This run uses the ASAP7 PDK with modified .lib files. The gates' delay, capacitance and power values were changed, so the results differ from those of the original ASAP7. The other PDK files (.lef, .gds, wire RC) are unchanged.

`config.mk`:
```
export PLATFORM = asap7
export DESIGN_NAME = input_debouncer
export DESIGN_NICKNAME = d
export VERILOG_FILES = /design/src/rtl/input_debouncer.sv
export SDC_FILE = /design/constraint.sdc
export NUM_CORES = 1
export LEC_CHECK = 0
export BUFFER_PORTS_ARGS = -buffer_cell BUFx2_ASAP7_75t_R
export CAP_MARGIN = 0
export CORE_ASPECT_RATIO = 1.25
export CORE_UTILIZATION = 50
export CORNER = TC
export DETAILED_ROUTE_END_ITERATION = 7
export PLACE_DENSITY = 0.75
export SYNTH_ARGS = -nofsm -noshare
export SYNTH_HDL_FRONTEND = slang
export SYNTH_SLANG_ARGS = --single-unit
export TC_NLDM_LIB_FILES = /design/modified/asap7sc7p5t_AO_RVT_TT_nldm_211120.lib /design/modified/asap7sc7p5t_INVBUF_RVT_TT_nldm_220122.lib /design/modified/asap7sc7p5t_OA_RVT_TT_nldm_211120.lib /design/modified/asap7sc7p5t_SIMPLE_RVT_TT_nldm_211120.lib /design/modified/asap7sc7p5t_SEQ_RVT_TT_nldm_220123.lib
export TNS_END_PERCENT = 1
```
`constraint.sdc`:
```
# times in ps, capacitances in fF
create_clock -name CLK -period 1980 [get_ports CLK]
set_input_delay 396 -clock CLK [delete_from_list [all_inputs] [get_ports CLK]]
set_output_delay 396 -clock CLK [all_outputs]
set_load 2 [all_outputs]
```
`src/rtl/input_debouncer.sv`:
```
// Board input conditioner: per-bit 2-flop synchronizer, shared sample prescaler and
// per-bit stability counter, producing a clean level plus one-cycle rise/fall pulses.
module input_debouncer #(
  parameter int unsigned WIDTH      = 21,
  parameter int unsigned TICK_DIV   = 10000,
  parameter int unsigned STABLE_CNT = 4
) (
  input  logic             CLK,
  input  logic             RESET,
  input  logic [WIDTH-1:0] DIN,
  output logic [WIDTH-1:0] Q,
  output logic [WIDTH-1:0] RISE,
  output logic [WIDTH-1:0] FALL,
  output logic             TICK
);

  localparam int unsigned PreW = (TICK_DIV > 1) ? $clog2(TICK_DIV) : 1;
  localparam int unsigned CntW = $clog2(STABLE_CNT + 1);
  localparam logic [PreW-1:0] PreLast = PreW'(TICK_DIV - 1);
  localparam logic [CntW-1:0] CntLast = CntW'(STABLE_CNT - 1);

  logic [WIDTH-1:0] s1_q, s2_q;
  logic [PreW-1:0]  pre_q, pre_d;
  logic             tick_d;
  logic [CntW-1:0]  cnt_q [WIDTH];
  logic [CntW-1:0]  cnt_d [WIDTH];
  logic [WIDTH-1:0] q_d, rise_d, fall_d;

  // TICK is registered from the next prescaler value, so it is high exactly while
  // the prescaler holds its last count.
  always_comb begin
    pre_d  = (pre_q == PreLast) ? '0 : pre_q + PreW'(1);
    tick_d = (pre_d == PreLast);
  end

  always_comb begin
    for (int i = 0; i < WIDTH; i++) begin
      cnt_d[i]  = cnt_q[i];
      q_d[i]    = Q[i];
      rise_d[i] = 1'b0;
      fall_d[i] = 1'b0;
      if (TICK) begin
        if (s2_q[i] == Q[i]) begin
          cnt_d[i] = '0;
        end else if (cnt_q[i] == CntLast) begin
          cnt_d[i]  = '0;
          q_d[i]    = s2_q[i];
          rise_d[i] = s2_q[i];
          fall_d[i] = ~s2_q[i];
        end else begin
          cnt_d[i] = cnt_q[i] + CntW'(1);
        end
      end
    end
  end

  always_ff @(posedge CLK or posedge RESET) begin
    if (RESET) begin
      s1_q  <= '0;
      s2_q  <= '0;
      pre_q <= '0;
      TICK  <= 1'b0;
      cnt_q <= '{default: '0};
      Q     <= '0;
      RISE  <= '0;
      FALL  <= '0;
    end else begin
      s1_q  <= DIN;
      s2_q  <= s1_q;
      pre_q <= pre_d;
      TICK  <= tick_d;
      cnt_q <= cnt_d;
      Q     <= q_d;
      RISE  <= rise_d;
      FALL  <= fall_d;
    end
  end

endmodule

```
`asap7_excerpts/config.mk`:
```
# Excerpt of asap7/config.mk
# The design's config.mk overrides what is set with ?=.
export DONT_USE_CELLS          = *x1p*_ASAP7* *xp*_ASAP7*
export DONT_USE_CELLS          += SDF* ICG*
export PLACE_DENSITY ?= 0.60
export MIN_ROUTING_LAYER       ?= M2
export MIN_CLK_ROUTING_LAYER   ?= M4
export MAX_ROUTING_LAYER       ?= M7
```
`asap7_excerpts/tech.lef`:
```
# Excerpt of asap7/lef/asap7_tech_1x_201209.lef
LAYER M1
  TYPE ROUTING ;
  DIRECTION VERTICAL ;
  PITCH 0.036 ;
  WIDTH 0.018 ;
END M1
LAYER M2
  TYPE ROUTING ;
  DIRECTION HORIZONTAL ;
  WIDTH 0.018 ;
  PITCH 0.045 0.036 ;
END M2
LAYER M3
  TYPE ROUTING ;
  DIRECTION VERTICAL ;
  PITCH 0.036 ;
  WIDTH 0.018 ;
END M3
LAYER M4
  TYPE ROUTING ;
  DIRECTION HORIZONTAL ;
  PITCH 0.048 ;
  WIDTH 0.024 ;
END M4
LAYER M5
  TYPE ROUTING ;
  DIRECTION VERTICAL ;
  PITCH 0.048 ;
  WIDTH 0.024 ;
END M5
LAYER M6
  TYPE ROUTING ;
  DIRECTION HORIZONTAL ;
  PITCH 0.064 ;
  WIDTH 0.032 ;
END M6
LAYER M7
  TYPE ROUTING ;
  DIRECTION VERTICAL ;
  PITCH 0.064 ;
  WIDTH 0.032 ;
  TYPE ROUTING ;
  DIRECTION VERTICAL ;
END M7
# Excerpt of asap7/lef/asap7sc7p5t_28_R_1x_220121a.lef
SITE asap7sc7p5t
  CLASS CORE ;
  SIZE 0.054 BY 0.270 ;
END asap7sc7p5t
```
`asap7_excerpts/setRC.tcl`:
```
# Excerpt of asap7/setRC.tcl
# Resistance in kohm and capacitance in fF, per um of wire. Final timing uses extracted values instead.
set_layer_rc -layer M2 -resistance 4.62311E-02 -capacitance 1.84542E-01
set_layer_rc -layer M3 -resistance 3.63251E-02 -capacitance 1.53955E-01
set_layer_rc -layer M4 -resistance 2.03083E-02 -capacitance 1.89434E-01
set_layer_rc -layer M5 -resistance 1.93005E-02 -capacitance 1.71593E-01
set_layer_rc -layer M6 -resistance 1.18619E-02 -capacitance 1.76146E-01
set_layer_rc -layer M7 -resistance 1.25311E-02 -capacitance 1.47030E-01
set_wire_rc -signal -resistance 3.23151E-02 -capacitance 1.73323E-01
set_wire_rc -clock -resistance 5.13971E-02 -capacitance 1.44549E-01
```
`asap7_excerpts/modified/cells.lib`:
```
/* modified .lib: these are not the original PDK's values */
/* Excerpt of the modified library that the flow read. Cells: for some kinds of gate, the type with
   the most total area after synthesis (run 1). Some cells of the worst setup path after layout (run
   1) are included. Some of that path's arcs have their delay table, with only the index points near
   the path's slews and loads. Further tables are examples, with their first few index points only.
   Units and nominal conditions, the same in each file, are given once. Other cells, attributes and
   tables are omitted. */
/* /design/modified/asap7sc7p5t_AO_RVT_TT_nldm_211120.lib (modified) */
library (asap7sc7p5t_AO_RVT_TT_nldm_211120) {
  delay_model : table_lookup;
  capacitive_load_unit (1,ff);
  leakage_power_unit : "1pW";
  time_unit : "1ps";
  voltage_unit : "1V";
  nom_voltage : 0.7;
  lu_table_template (delay_template_7x7_x1) {
    variable_1 : input_net_transition;
    variable_2 : total_output_net_capacitance;
  }
  cell (AO21x1_ASAP7_75t_R) {
    area : 0.08748;
    leakage_power () {
      value : 77.6531;
    }
    pin (Y) {
      direction : output;
      function : "(A1 * A2) + (B)";
      timing () {
        related_pin : "A1";
        timing_sense : positive_unate;
        timing_type : combinational;
        cell_rise (delay_template_7x7_x1) {
          index_1 ("5, 10");
          index_2 ("0.72, 1.44");
          values ( \
            "21.877, 26.171", \
            "23.3307, 27.6225" \
          );
        }
      }
    }
    pin (A1) {
      direction : input;
      capacitance : 0.394778;
    }
    pin (A2) {
      direction : input;
      capacitance : 0.404714;
    }
    pin (B) {
      direction : input;
      capacitance : 0.405223;
    }
  }
}
/* /design/modified/asap7sc7p5t_INVBUF_RVT_TT_nldm_220122.lib (modified) */
library (asap7sc7p5t_INVBUF_RVT_TT_nldm_211120) {
  lu_table_template (delay_template_7x7_x1) {
    variable_1 : input_net_transition;
    variable_2 : total_output_net_capacitance;
  }
  power_lut_template (power_template_7x7_x1) {
    variable_1 : input_transition_time;
    variable_2 : total_output_net_capacitance;
  }
  cell (BUFx2_ASAP7_75t_R) {
    area : 0.0729;
    leakage_power () {
      value : 61.3917;
    }
    pin (Y) {
      direction : output;
      function : "A";
      timing () {
        related_pin : "A";
        timing_sense : positive_unate;
        timing_type : combinational;
        cell_rise (delay_template_7x7_x1) {
          index_1 ("160, 320");
          index_2 ("1.44, 2.88");
          values ( \
            "60.2775, 65.4342", \
            "76.7902, 82.764" \
          );
        }
      }
    }
    pin (A) {
      direction : input;
      capacitance : 0.368653;
    }
  }
  cell (INVx1_ASAP7_75t_R) {
    area : 0.04374;
    leakage_power () {
      value : 39.3923;
    }
    pin (Y) {
      direction : output;
      function : "!A";
      internal_power () {
        related_pin : "A";
        rise_power (power_template_7x7_x1) {
          index_1 ("5, 10, 20");
          index_2 ("0.72, 1.44, 2.88");
          values ( \
            "0.065651, 0.0673688, 0.0685292", \
            "0.062768, 0.0643885, 0.0648848", \
            "0.0617571, 0.0627815, 0.0648178" \
          );
        }
      }
    }
    pin (A) {
      direction : input;
      capacitance : 0.607529;
    }
  }
  cell (INVx2_ASAP7_75t_R) {
    area : 0.05832;
    pin (Y) {
      direction : output;
      function : "!A";
      timing () {
        related_pin : "A";
        timing_sense : negative_unate;
        timing_type : combinational;
        cell_rise (delay_template_7x7_x1) {
          index_1 ("10, 20, 40");
          index_2 ("11.52, 23.04, 46.08");
          values ( \
            "38.0182, 68.4591, 129.407", \
            "43.0313, 73.3965, 134.391", \
            "53.0643, 83.3203, 144.157" \
          );
        }
      }
    }
    pin (A) {
      direction : input;
      capacitance : 1.16895;
    }
  }
}
/* /design/modified/asap7sc7p5t_OA_RVT_TT_nldm_211120.lib (modified) */
library (asap7sc7p5t_OA_RVT_TT_nldm_211120) {
  lu_table_template (delay_template_7x7_x1) {
    variable_1 : input_net_transition;
    variable_2 : total_output_net_capacitance;
  }
  cell (OA21x2_ASAP7_75t_R) {
    area : 0.10206;
    leakage_power () {
      value : 97.8021;
    }
    pin (Y) {
      direction : output;
      function : "(A1 * B) + (A2 * B)";
      timing () {
        related_pin : "A1";
        timing_sense : positive_unate;
        timing_type : combinational;
        cell_rise (delay_template_7x7_x1) {
          index_1 ("5, 10");
          index_2 ("1.44, 2.88, 5.76");
          values ( \
            "33.8662, 39.7874, 50.0647", \
            "36.3081, 42.2253, 52.4899" \
          );
        }
      }
    }
    pin (A1) {
      direction : input;
      capacitance : 0.382732;
    }
    pin (A2) {
      direction : input;
      capacitance : 0.403575;
    }
    pin (B) {
      direction : input;
      capacitance : 0.395131;
    }
  }
}
/* /design/modified/asap7sc7p5t_SIMPLE_RVT_TT_nldm_211120.lib (modified) */
library (asap7sc7p5t_SIMPLE_RVT_TT_nldm_211120) {
  lu_table_template (delay_template_7x7_x1) {
    variable_1 : input_net_transition;
    variable_2 : total_output_net_capacitance;
  }
  power_lut_template (power_template_7x7_x1) {
    variable_1 : input_transition_time;
    variable_2 : total_output_net_capacitance;
  }
  cell (AND3x1_ASAP7_75t_R) {
    area : 0.08748;
    leakage_power () {
      value : 59.4484;
    }
    pin (Y) {
      direction : output;
      function : "(A * B * C)";
      timing () {
        related_pin : "A";
        timing_sense : positive_unate;
        timing_type : combinational;
        cell_rise (delay_template_7x7_x1) {
          index_1 ("5, 10");
          index_2 ("0.72, 1.44, 2.88");
          values ( \
            "35.7022, 41.8675, 52.4113", \
            "37.8144, 44.0568, 54.4795" \
          );
        }
      }
      internal_power () {
        related_pin : "C";
        rise_power (power_template_7x7_x1) {
          index_1 ("5, 10, 20");
          index_2 ("0.72, 1.44, 2.88");
          values ( \
            "0.0788428, 0.0822821, 0.0859786", \
            "0.0762502, 0.0795318, 0.0832505", \
            "0.0724279, 0.0754053, 0.0772525" \
          );
        }
      }
    }
    pin (A) {
      direction : input;
      capacitance : 0.518984;
    }
    pin (B) {
      direction : input;
      capacitance : 0.486653;
    }
    pin (C) {
      direction : input;
      capacitance : 0.486015;
    }
  }
  cell (NAND2x1_ASAP7_75t_R) {
    area : 0.08748;
    leakage_power () {
      value : 72.9884;
    }
    pin (Y) {
      direction : output;
      function : "(!A) + (!B)";
      timing () {
        related_pin : "A";
        timing_sense : negative_unate;
        timing_type : combinational;
        cell_rise (delay_template_7x7_x1) {
          index_1 ("5, 10");
          index_2 ("0.72, 1.44, 2.88");
          values ( \
            "17.1222, 22.0131, 31.5526", \
            "19.9526, 25.0041, 34.5117" \
          );
        }
      }
    }
    pin (A) {
      direction : input;
      capacitance : 0.673324;
    }
    pin (B) {
      direction : input;
      capacitance : 0.673425;
    }
  }
  cell (NOR2x1_ASAP7_75t_R) {
    area : 0.08748;
    leakage_power () {
      value : 36.9283;
    }
    pin (Y) {
      direction : output;
      function : "(!A * !B)";
      timing () {
        related_pin : "A";
        timing_sense : negative_unate;
        timing_type : combinational;
        cell_rise (delay_template_7x7_x1) {
          index_1 ("5, 10, 20");
          index_2 ("0.72, 1.44, 2.88");
          values ( \
            "12.9146, 16.8187, 24.5098", \
            "15.0069, 18.9418, 26.6729", \
            "18.3289, 22.7074, 30.4799" \
          );
        }
      }
    }
    pin (A) {
      direction : input;
      capacitance : 0.821115;
    }
    pin (B) {
      direction : input;
      capacitance : 0.834088;
    }
  }
  cell (OR3x1_ASAP7_75t_R) {
    area : 0.08748;
    leakage_power () {
      value : 85.9443;
    }
    pin (Y) {
      direction : output;
      function : "(A) + (B) + (C)";
      timing () {
        related_pin : "A";
        timing_sense : positive_unate;
        timing_type : combinational;
        cell_rise (delay_template_7x7_x1) {
          index_1 ("5, 10, 20");
          index_2 ("0.72, 1.44, 2.88");
          values ( \
            "12.1073, 14.8921, 20.1844", \
            "13.6322, 16.4118, 21.7124", \
            "16.2484, 19.0347, 24.3412" \
          );
        }
      }
    }
    pin (A) {
      direction : input;
      capacitance : 0.579679;
    }
    pin (B) {
      direction : input;
      capacitance : 0.542001;
    }
    pin (C) {
      direction : input;
      capacitance : 0.542281;
    }
  }
  cell (TIEHIx1_ASAP7_75t_R) {
    area : 0.04374;
    leakage_power () {
      value : 0.771613;
    }
    pin (H) {
      direction : output;
      function : "1";
    }
  }
  cell (XOR2x2_ASAP7_75t_R) {
    area : 0.16038;
    leakage_power () {
      value : 124.433;
    }
    pin (Y) {
      direction : output;
      function : "(A * !B) + (!A * B)";
      timing () {
        related_pin : "A";
        timing_sense : positive_unate;
        timing_type : combinational;
        when : "!B";
        cell_rise (delay_template_7x7_x1) {
          index_1 ("5, 10");
          index_2 ("1.44, 2.88");
          values ( \
            "28.2207, 33.0068", \
            "29.6986, 34.4814" \
          );
        }
      }
    }
    pin (A) {
      direction : input;
      capacitance : 0.764295;
    }
    pin (B) {
      direction : input;
      capacitance : 0.806786;
    }
  }
}
/* /design/modified/asap7sc7p5t_SEQ_RVT_TT_nldm_220123.lib (modified) */
library (asap7sc7p5t_SEQ_RVT_TT_nldm_220123) {
  lu_table_template (delay_template_7x7) {
    variable_1 : input_net_transition;
    variable_2 : total_output_net_capacitance;
  }
  power_lut_template (passive_power_template_7x1) {
    variable_1 : input_transition_time;
  }
  cell (DFFASRHQNx1_ASAP7_75t_R) {
    area : 0.37908;
    leakage_power () {
      value : 176.019;
    }
    pin (QN) {
      direction : output;
      function : "IQN";
      timing () {
        related_pin : "CLK";
        timing_sense : non_unate;
        timing_type : rising_edge;
        cell_fall (delay_template_7x7) {
          index_1 ("20, 40");
          index_2 ("1.44, 2.88");
          values ( \
            "67.6421, 77.3676", \
            "73.7036, 83.4321" \
          );
        }
      }
    }
    pin (CLK) {
      direction : input;
      capacitance : 0.45827;
      internal_power () {
        when : "(!D * !RESETN * !SETN * !QN)";
        rise_power (passive_power_template_7x1) {
          index_1 ("5, 10");
          values ( \
            "0.178899, 0.176952" \
          );
        }
      }
    }
    pin (D) {
      direction : input;
      capacitance : 0.556062;
    }
    pin (RESETN) {
      direction : input;
      capacitance : 0.732392;
    }
    pin (SETN) {
      direction : input;
      capacitance : 1.06866;
    }
    ff (IQN,IQNN) {
      clear : "!SETN";
      clocked_on : "CLK";
      next_state : "!D";
      preset : "!RESETN";
    }
  }
}
```
# results with the modified .lib
Word-level counts from Yosys, hierarchy flattened --
Index checks and enable logic that the tools add are counted.
Operators by class: add/subtract/negate cells 22, eq/ne operators 44, mux-type cells 169, bitwise operators 42, reductions and logical operators 21
Operators with widths (count):
- two-way mux 1 bit | 126
- two-way mux 3 bit | 42
- adder 3 x 1 -> 3 bit (second input constant) | 21
- == test 3 x 2 -> 1 bit (second input constant) | 21
- AND reduction 3 bit | 21
- NOT 1 bit | 42
- == test 14 bit (second input constant) | 2
- == test 1 bit | 21
- adder 14 x 1 -> 14 bit (second input constant) | 1
- two-way mux 14 bit | 1
Storage, ports and cells: bits in registers 183, input bits 23, logic and storage cells 346

Longest topological paths before layout --
Gate-level depths: netlist (run 1).
depth after elaboration 4, mapped depth 7, mapped depth without buffers 5

Worst setup path before layout (run 1) --
Ideal clock, no wire load.
path kind reg-to-output, start register TICK, end output TICK, data arrival time 189.6 ps, path slack 1394.4 ps, stages on the path, launching flop included 5, path buffers 3, cell sequence DFFASRHQNx1 BUFx3 INVx2 BUFx2 BUFx3
RTL lines:
- start: declaration | line 14 | output logic TICK
- start signal: assignment | line 71 | TICK <= tick_d;
No word-level cell between the ends.

Worst setup path in the final report (run 1) --
start register TICK, end output TICK
No word-level cell between the ends.

Use of the excerpt's cells after synthesis (run 1) --
Instances and area:
- DFFASRHQNx1 | count 183, area 69.372 um2
- AND3x1 | count 92, area 8.048 um2
- INVx1 | count 173, area 7.567 um2
- BUFx2 | count 97, area 7.071 um2
- OA21x2 | count 64, area 6.532 um2
- XOR2x2 | count 28, area 4.491 um2
- AO21x1 | count 50, area 4.374 um2
- NAND2x1 | count 23, area 2.012 um2
- NOR2x1 | count 10, area 0.875 um2
- OR3x1 | count 6, area 0.525 um2
- INVx2 | count 1, area 0.058 um2
- TIEHIx1 | count 1, area 0.044 um2
- other types (16) | count 56, area 6.474 um2
- total | count 784, area 117.442 um2

Worst setup path after layout (run 1), arc by arc --
Extracted parasitics: loads include the wires, and delays are computed at the effective capacitance, not at the whole load.
Start of the path: path kind reg-to-output, launch clock arrival 107.1 ps
Arc by arc:
- DFFASRHQNx1 | pins CLK to QN, transitions rise to fall, input wire delay 0.0 ps, slew at the input 24.4 ps, fanout 2, load capacitance 2.12 fF, cell delay 73.6 ps, arrival at the output 180.7 ps
- INVx2 | pins A to Y, transitions fall to rise, input wire delay 0.1 ps, slew at the input 35.6 ps, fanout 48, load capacitance 33.14 fF, cell delay 102.3 ps, arrival at the output 283.1 ps
- BUFx2 | pins A to Y, transitions rise to rise, input wire delay 1.8 ps, slew at the input 213.8 ps, fanout 1, load capacitance 2.20 fF, cell delay 68.6 ps, arrival at the output 353.5 ps
At the end point: data arrival time 353.7 ps, data required time 1584.0 ps, path slack 1230.3 ps

# results with the modified .lib
==> results.ini, run 1 <==
[synthesis]
ff_latch_count_synth = 183
post_synth_instance_area_um2 = 117
synth.top_cell.area_share_pct = 59.1
synth.area.top_cells = DFFASRHQNx1 59%, AND3x1 6.9%, INVx1 6.4%, BUFx2 6.0%, OA21x2 5.6%
yosysUniqueCellTypes = 28
synth_area_leader_cell = DFFASRHQNx1
avg_synthesized_cell_area_um2 = 0.150
synthCells = 784
synth_sequential_area_ratio_pct = 59.1
synth.yosys.warnings = 1

[cts]
cts-buffers-inserted = 17
tritoncts_num_sinks = 183
clockRootBuffer = BUFx4
clk-insertion-delay-late_ps = 107
number_of_hold_buffers_added_after_cts = 0
tritoncts_clock_tree = built
clockBufferDepth = 2
htreeDepth = 4
cts_repair_resize_count = 0
postCtsSetupRepairBufs = 0
clk_pin_slew_ps = 24

[power]
powerDensity_nw_per_um2 = 927
power_report.internal_total_mw = 0.0768
clkPwrFrac_pct = 57.3
combinational_share_of_power_pct = 5.8
power.switching_mw = 0.0464
power.switching_fraction_pct = 37.7
power_frac_seq_pct = 36.9
static-leakage-power_nw = 53.6
vdd.ir_drop.worst_mv = 0.501
total_power_mw = 0.123

[finish]
ratio_of_cells_with_drive_above_1_in_the_final_layout_pct = 23.0
design_area_um2 = 133
final_cell_count_no_fill = 1110
final_core_utilization_pct = 57.2
final_cell_mix = 183 x DFFASRHQNx1, 183 x TIEHIx1, 172 x INVx1
layout-area-overhead-vs-synth_pct = 13.2
num-nets-final = 995
num_antenna_cells = 0

[grt]
gr-total-overflow = 0
first_global_vias = 6194
grt_util_m3_pct = 13.8
grt_pass1_wl_mm = 2.69
grt_util_all_layers_pct = 6.72
gr_m2_demand_resource_pct = 14.5
grt_busiest_layer = M2
global_route.usage.m4_pct = 2.42
largest_net_degree_at_the_start_of_global_routing = 112

[detailed_routing]
drc = 0
num_vias = 6585
wirelength_mm = 1.57
antenna_violating_nets_post_route = 0
initialDrtViolationCount = 119
post_drt_via_cell_ratio = 5.93
detail_route.first_pass.iterations = 3
routed_wire_length_per_instance_um = 1.42

[place]
dp_hpwl_mm = 1.09
worst_setup_slack_before_clock_tree_synthesis_ps = 1324
numPortBuffers = 86
instance_area_at_placement_um2 = 128
gp_congestion = 0.535
number_of_placed_cells_counting_well_taps = 1079

[sta]
slew_violations = 0
finalHoldViolCount = 0
setup-tns-final_ps = 0
finalWorstPathRequiredPeriod_ps = 750
finalClockSkew_ps = 8.08
grt_setup_unrepaired = false
fin_ws_ps = 1230
worst_hold_margin_ps = 47.8
finalCritPeriodShare_pct = 37.9
max_slew.worst_pin.slew_ps = 238
timing.final.setup_violations = 0
fmax_ghz = 1.33
timing.max_slew.rel_slack_pct = 25.5

[die]
placementRows = 63
start_util_pct = 50.5
full_die_area_um2 = 301
chipWidth_um = 15.7
floorplan.core_area_um2 = 232
top_level_ports = 87
dieHeight_um = 19.1

[run]
reported_max_cap_violation_count = 0

[worst_setup_path]
timing.critical_path.to_type = output port
required_ps = 1584
path_class = reg -> out
crit_path_max_fanout = 48
setup.worst_path.start_class = flop
arrival_ps = 354

[hold_path]
hp-class = reg -> reg

[outcome]
status = completed

-- power groups by stage --
stage	Clock [mW]	Sequential, mW	Combinational, mW
after floorplan	0	0.0469	0.00577
after global placement	0	0.0468	0.00703
after detailed placement	0	0.0469	0.00707
after CTS	0.0722	0.0455	0.00708
after global routing	0.0750	0.0455	0.00785
final	0.0707	0.0454	0.00713
-- area by class of cell --
cell class	count	area (µm²)
timing repair buffer	88	6.56
multi-input combinational	325	32.9
tap	126	3.67
fill	1177	99.4
sequential	183	69.4
clock buffer	17	3.37
tie	183	8.00
inverter	174	7.67
clock inverter	14	1.47
-- cells by family after synthesis --
kind of cell	synth area share, %
buffers and inverters	12.9
AO/OA/AOI/OAI	11.3
other	0.0372
flip-flops	59.1
AND/OR/NAND/NOR	12.7
XOR/XNOR	3.96
-- critical path, cell delays in order (launching register included) --
cell         delay [ps]
DFFASRHQNx1          74
INVx2               102
BUFx2                69
-- cells in the mapped netlist --
library cell  instances
AND2x2                6
AND3x1               92
AND4x1               15
AND4x2                1
AND5x1                1
AO21x1               50
AO22x1               14
BUFx2                97
BUFx3                 2
BUFx6f                2
DFFASRHQNx1         183
INVx1               173
INVx2                 1
NAND2x1              23
NAND2x2               1
NAND3x1               1
NOR2x1               10
OA21x2               64
OAI21x1               5
OR2x6                 1
OR3x1                 6
OR3x2                 2
OR4x1                 2
OR5x1                 1
OR5x2                 1
TIEHIx1               1
XNOR2x2               1
XOR2x2               28
-- flip-flops by register name, summed over array words and instances, names as in the netlist --
name / flops
s1_q: 21
s2_q: 21
RISE: 21
pre_q: 14
FALL: 21
cnt_q: 63
TICK: 1
Q: 21
-- final timing paths --
| check | startpoint | end | slack (ps) | cells after the start |
|---|---|---|---|---|
| max | TICK | TICK | 1230 | 2 |
| min | s1_q[3] | s2_q[3] | 48 | 1 |
| max reg2reg | pre_q[0] | TICK | 1602 | 5 |
| min reg2reg | s1_q[3] | s2_q[3] | 48 | 1 |
| max in group asynchronous | RESET | s1_q[5] | 1418 | 3 |
| min in group asynchronous | RESET | s2_q[15] | 330 | 2 |
-- per-layer routing --
layer	wire length, µm	part of all wire (%)
M2	578	37
M3	808	51
M4	128	8.1
M5	57	3.6
M6	0	0
M7	0	0
Power figures use the tool's default switching activity.
==> run 2: changes to the inputs <==
--- a/config.mk
+++ b/config.mk
@@ -5,6 +5,7 @@
 export SDC_FILE = /design/constraint.sdc
 export NUM_CORES = 1
 export LEC_CHECK = 0
+export ABC_AREA = 1
 export BUFFER_PORTS_ARGS = -buffer_cell BUFx2_ASAP7_75t_R
 export CAP_MARGIN = 0
 export CORE_ASPECT_RATIO = 1.25
==> constraint.sdc (replaced) <==
# times in ps, capacitances in fF
create_clock -name CLK -period 730 [get_ports CLK]
set_input_delay 146 -clock CLK [delete_from_list [all_inputs] [get_ports CLK]]
set_output_delay 146 -clock CLK [all_outputs]
set_load 2 [all_outputs]
# results with the modified .lib
==> results.ini, run 2 <==
[outcome]
status = completed

[synthesis]
synthCells = 798  ; +1.8%
synth.top_cell.area_share_pct = 57.8  ; -1.3 points
ys_async_sr_fraction_pct = 100  ; unchanged
synthFlopType = DFFASRHQNx1
avg_synthesized_cell_area_um2 = 0.150  ; +0.46%
synth.cells.most_frequent = 183 x DFFASRHQNx1, 167 x INVx1, 89 x NOR2x1
post_synth_instance_area_um2 = 120  ; +2.3%
ff_latch_count_synth = 183  ; unchanged
synth.most_common_cell = DFFASRHQNx1
synth_area_leader_cell = DFFASRHQNx1
synth.yosys.warnings = 1  ; unchanged
yosysUniqueCellTypes = 27  ; -3.6%
synth_sequential_area_ratio_pct = 57.8  ; -1.3 points
synth.area.top_cells = DFFASRHQNx1 58%, NOR2x1 6.5%, INVx1 6.1%, OA21x2 5.4%, NAND2x1 4.2%

[worst_setup_path]
required_ps = 584  ; -1000 ps
arrival_ps = 349  ; -4 ps
timing.critical_path.to_type = output port
setup.worst_path.start_class = flop
path_class = reg -> out
crit_path_max_fanout = 39  ; -19%

[finish]
design_area_um2 = 139  ; +4.5%
fill_cells = 1288  ; +9.4%
num-nets-final = 1059  ; +6.4%
layout-area-overhead-vs-synth_pct = 15.7
ratio_of_cells_with_drive_above_1_in_the_final_layout_pct = 27.3  ; +4.3 points
num_antenna_cells = 0  ; unchanged
regMostFlops = cnt_q
number_of_flip_flops_in_the_largest_register = 63  ; unchanged
final_cell_mix = 183 x DFFASRHQNx1, 183 x TIEHIx1, 166 x INVx1
final_cell_count_no_fill = 1175  ; +5.9%
final_core_utilization_pct = 59.1  ; +1.9 points

[cts]
clockRootBuffer = BUFx4
postCtsSetupRepairBufs = 0  ; unchanged
cts_repair_resize_count = 0  ; unchanged
clk-insertion-delay-late_ps = 106  ; about the same
clk_pin_slew_ps = 24  ; about the same
cts-buffers-inserted = 17  ; unchanged
number_of_hold_buffers_added_after_cts = 0  ; unchanged
clockBufferDepth = 2  ; unchanged
htreeDepth = 4  ; unchanged
tritoncts_num_sinks = 183  ; unchanged
tritoncts_clock_tree = built

[place]
numPortBuffers = 86  ; unchanged
instance_area_at_placement_um2 = 134  ; +4.6%
worst_setup_slack_before_clock_tree_synthesis_ps = 364  ; -960 ps
dp_hpwl_mm = 1.22  ; +11%
number_of_placed_cells_counting_well_taps = 1143  ; +5.9%
gp_congestion = 0.545  ; +1.9%

[power]
power_report.internal_total_mw = 0.220  ; +190%
power.switching_fraction_pct = 35.6  ; -2.0 points
clkPwrFrac_pct = 58.1  ; +0.8 points
combinational_share_of_power_pct = 5.8  ; about the same
static-leakage-power_nw = 56.3  ; +5.0%
powerDensity_nw_per_um2 = 2460  ; +170%
power_frac_seq_pct = 36.1  ; -0.8 points
power.switching_mw = 0.122  ; +160%
vdd.ir_drop.worst_mv = 1.54  ; +210%

[sta]
finalHoldViolCount = 0  ; unchanged
finalCritPeriodShare_pct = 67.9
finalWorstPathRequiredPeriod_ps = 495
finalClockSkew_ps = 7.64  ; -0.438 ps
fmax_ghz = 2.02
max_slew.worst_pin.slew_ps = 194  ; -44.3 ps
fin_ws_ps = 235  ; -996 ps
timing.final.setup_violations = 0  ; unchanged
setup-tns-final_ps = 0  ; unchanged
slew_violations = 0  ; unchanged
grt_setup_unrepaired = false
timing.max_slew.rel_slack_pct = 39.3  ; +14 points

[detailed_routing]
m2_length_um = 585  ; +1.2%
routed_length_on_m3_um = 891  ; +10%
drc = 0  ; unchanged
wirelength_mm = 1.66  ; +5.3%
detail_route.first_pass.iterations = 2  ; -1
post_drt_via_cell_ratio = 5.71  ; -3.8%
routed_wire_length_per_instance_um = 1.41  ; -0.54%
num_vias = 6708  ; +1.9%
wl_m4_um = 120  ; -6.3%
initialDrtViolationCount = 100  ; -16%
antenna_violating_nets_post_route = 0  ; unchanged

[grt]
grt_pass1_wl_mm = 2.82  ; +4.9%
largest_net_degree_at_the_start_of_global_routing = 68  ; -39%
gr-total-overflow = 0  ; unchanged
first_global_vias = 6542  ; +5.6%
grt_util_all_layers_pct = 7.02  ; +0.30 points

[die]
chipWidth_um = 15.9  ; +0.98%
top_level_ports = 87  ; unchanged
placementRows = 63  ; unchanged
dieHeight_um = 19.3  ; +1.0%
full_die_area_um2 = 307  ; +2.0%
start_util_pct = 51.1  ; +0.54 points
floorplan.core_area_um2 = 235  ; +1.2%

[hold_path]
hp-class = in -> reg

[run]
reported_max_cap_violation_count = 0  ; unchanged

## run 2: changes by cell type in the layout (fill, tap and decap cells not counted), sizes merged, moves of 8 or more
cell and delta:
AND2 +15, AND3 -50, AND4 -16, AO21 -29, AO22 -14, AOI21 +8, NAND2 +47, NOR2 +105
OR2 +8, XOR2 -22
## run 2: layer usage
metal	track usage (%)	up-vias	part of all wire [%]
M1	-	2627	-
M2	14.1	3758	35
M3	15.6	256	54
M4	2.33	67	7.3
M5	2.31	0	3.4
M6	0	0	0
M7	0	-	0
## run 2: cell type report
class / instances / area [µm²] / area share (%)
flip-flops and latches: 183 / 69.4 / 49.9
repair buffers: 90 / 6.85 / 4.93
clock buffers: 21 / 4.01 / 2.89
tie cells: 183 / 8.00 / 5.76
inverters: 180 / 8.14 / 5.85
clock inverters: 11 / 0.904 / 0.650
well taps: 126 / 3.67 / 2.64
multi-input cells: 381 / 38.0 / 27.4
## run 2: kinds of logic (layout without fill, tap and decap cells)
family	Yosys count	after routing	synth area share [%]
buf+inv	233	302	10.5
flops	183	183	57.8
simple gates	280	280	22.9
compound gates	94	94	7.85
other cells	1	183	0.0364
xor+xnor	7	7	0.935
## run 2: power groups by stage
stage          Sequential [mW]  Clock [mW]  Combinational [mW]
3_3_place_gp             0.127           0              0.0197
3_5_place_dp             0.127           0              0.0198
4_1_cts                  0.124       0.202              0.0199
2_1_floorplan            0.127           0              0.0159
5_1_grt                  0.124       0.210              0.0219
6_report                 0.124       0.199              0.0200
## run 2: path summary, 6_finish.rpt
kind / from / endpoint / slack (ps) / cells past startpoint
min in group asynchronous: RESET / s2_q[18] / 64 / 2
max in group asynchronous: RESET / FALL[8] / 489 / 3
hold reg to reg: s1_q[19] / s2_q[19] / 48 / 1
setup / recovery: TICK / TICK / 235 / 3
setup reg to reg: TICK / cnt_q[16] / 368 / 6
hold / removal: DIN[3] / s1_q[3] / 42 / 1
## run 2: per-stage QoR
step / power [mW] / hold WS, ps
floorplan: 0.143 / 52.8
global placement: 0.147 / 52.9
detailed placement: 0.147 / 53.6
CTS: 0.346 / 39.4
global route: 0.355 / 34.7
finish: 0.343 / 41.8
## run 2: critical path: stages (launching register included)
cell         delay [ps]
DFFASRHQNx1          82
BUFx6f               53
INVx1                41
BUFx2                42
==> run 3: changes to the inputs <==
--- a/config.mk
+++ b/config.mk
@@ -12,7 +12,7 @@
 export CORE_UTILIZATION = 50
 export CORNER = TC
 export DETAILED_ROUTE_END_ITERATION = 7
-export PLACE_DENSITY = 0.75
+export PLACE_DENSITY = 0.77
 export SYNTH_ARGS = -nofsm -noshare
 export SYNTH_HDL_FRONTEND = slang
 export SYNTH_SLANG_ARGS = --single-unit
==> constraint.sdc (replaced) <==
# times in ps, capacitances in fF
create_clock -name CLK -period 420 [get_ports CLK]
set_input_delay 84 -clock CLK [delete_from_list [all_inputs] [get_ports CLK]]
set_output_delay 84 -clock CLK [all_outputs]
set_load 2 [all_outputs]
# results with the modified .lib
==> results.ini, run 3 (synthesis gave the netlist of run 2 again) <==
[outcome]
status = completed

[detailed_routing]
initialDrtViolationCount = 225  ; +130%
drc = 0  ; unchanged
antenna_violating_nets_post_route = 0  ; unchanged
post_drt_via_cell_ratio = 5.56  ; -2.6%
wirelength_mm = 1.68  ; +1.2%
detail_route.first_pass.iterations = 3  ; +1
routed_wire_length_per_instance_um = 1.37  ; -2.6%
num_vias = 6791  ; +1.2%

[die]
start_util_pct = 51.1  ; unchanged
full_die_area_um2 = 307  ; unchanged
placementRows = 63  ; unchanged
floorplan.core_area_um2 = 235  ; unchanged
top_level_ports = 87  ; unchanged
dieHeight_um = 19.3  ; unchanged
chipWidth_um = 15.9  ; unchanged

[power]
total_power_mw = 0.592  ; +73%
static-leakage-power_nw = 58.0  ; +3.2%
powerDensity_nw_per_um2 = 4150  ; +68%
vdd.ir_drop.worst_mv = 1.97  ; +28%

[worst_setup_path]
timing.critical_path.slowest_cell_delay_ps = 79  ; -3 ps
crit_path_max_fanout = 13  ; -67%
critical_path_cell_with_the_highest_stage_delay = DFFASRHQNx1
timing.critical_path.to_type = output port
worstPathCellList = INVx2 -> BUFx6f -> BUFx2
arrival_ps = 306  ; -44 ps
setup.worst_path.start_class = flop
required_ps = 336  ; -248 ps
cp.buffers_inverters = 3  ; unchanged
crit_family = buffers and inverters
path_class = reg -> out

[sta]
grt_setup_unrepaired = false
finalCritPeriodShare_pct = 92.8
fmax_ghz = 2.57
timing.final.setup_violations = 0  ; unchanged
timing.max_slew.rel_slack_pct = 49.3  ; +9.9 points
slew_violations = 0  ; unchanged
max_slew.worst_pin.slew_ps = 162  ; -31.8 ps
setup-tns-final_ps = 0  ; unchanged
finalWorstPathRequiredPeriod_ps = 390
finalHoldViolCount = 0  ; unchanged
finalClockSkew_ps = 7.62  ; -0.0208 ps

[place]
numPortBuffers = 86  ; unchanged
gp_congestion = 0.540  ; -1.0%
dp_hpwl_mm = 1.24  ; +1.6%

[finish]
number_of_flip_flops_in_the_largest_register = 63  ; unchanged
num_antenna_cells = 0  ; unchanged
area_of_combinational_cells_with_multiple_inputs_um2 = 38.0  ; unchanged
final_cell_mix = 183 x DFFASRHQNx1, 183 x TIEHIx1, 165 x INVx1
fill_cells = 1249  ; -3.0%
area.sequential_um2 = 69.4  ; unchanged
ratio_of_cells_with_drive_above_1_in_the_final_layout_pct = 30.4  ; +3.1 points
regMostFlops = cnt_q
num-nets-final = 1105  ; +4.3%
layout-area-overhead-vs-synth_pct = 18.8

[cts]
tritoncts_num_sinks = 183  ; unchanged
clockBufferDepth = 2  ; unchanged
htreeDepth = 4  ; unchanged
cts-buffers-inserted = 17  ; unchanged
clk_pin_slew_ps = 24  ; about the same
postCtsSetupRepairBufs = 0  ; unchanged
clk-insertion-delay-late_ps = 107  ; about the same
clockRootBuffer = BUFx4
tritoncts_clock_tree = built

[grt]
gr-total-overflow = 0  ; unchanged
largest_net_degree_at_the_start_of_global_routing = 71  ; +4.4%
grt_pass1_wl_mm = 2.90  ; +2.8%
first_global_vias = 6659  ; +1.8%
grt_util_all_layers_pct = 7.15  ; +0.13 points

[run]
reported_max_cap_violation_count = 0  ; unchanged

[hold_path]
hp-class = in -> async

-- run 3: cell count changes in the layout (fill, tap and decap cells not counted), sizes merged --
| cell | change |
|---|---|
| CKINVDC | +1 |
| INV | +2 |
| BUF | +43 |
-- run 3: path summary, 6_finish.rpt --
kind | startpoint | slack [ps] | to | cells past startpoint
worst max-delay path | TICK | 30 | TICK | 3
worst min-delay path | RESET | 13 | s1_q[0] | 2
worst max register to register | TICK | 92 | Q[2] | 6
worst min register to register | s1_q[15] | 48 | s2_q[15] | 1
max in group asynchronous | RESET | 262 | pre_q[9] | 3
min in group CLK | DIN[16] | 25 | s1_q[16] | 3
-- run 3: layout make-up --
cell class / instances / share of cell area, %
Sequential cell: 183 / 48.6
Multi-Input combinational cell: 381 / 26.7
Timing Repair Buffer: 136 / 7.36
Inverter: 180 / 5.71
Tie cell: 183 / 5.61
Tap cell: 126 / 2.58
Clock buffer: 18 / 2.44
Clock inverter: 14 / 1.01
-- run 3: timing repair --
action                                 CTS  global route
gates resized for setup                  1             0
endpoints found under the hold margin   21            14
setup endpoints to repair                1             0
hold buffers                            28            14
-- run 3: report_power, final --
group,switching [mW],internal (mW)
Sequential,0.00531,0.210
Combinational,0.0299,0.0109
Clock,0.186,0.150
-- run 3: layer usage --
| metal | track usage, % | vias up | wire [µm] |
|---|---|---|---|
| M7 | 0 | - | 0 |
| M6 | 0 | 0 | 0 |
| M5 | 2.35 | 0 | 57 |
| M4 | 2.52 | 64 | 129 |
| M3 | 15.4 | 263 | 903 |
| M2 | 14.8 | 3745 | 584 |
| M1 | - | 2719 | - |
-- run 3: through the flow --
| step | cell area (µm²) | setup slack, ps | utilization, % | hold slack (ps) | std cells |
|---|---|---|---|---|---|
| after global placement | 135 | 112 | 57.3 | 52.8 | 1147 |
| after floorplan | 128 | 11.2 | - | 52.8 | 980 |
| after CTS | 142 | 21.2 | 60.2 | 0.299 | 1207 |
| after detailed placement | 135 | 103 | 57.3 | 53.5 | 1147 |
| after global routing | 143 | 12.1 | 60.7 | 11.7 | 1221 |
| final | 143 | 30.3 | 60.7 | 13.0 | 1221 |
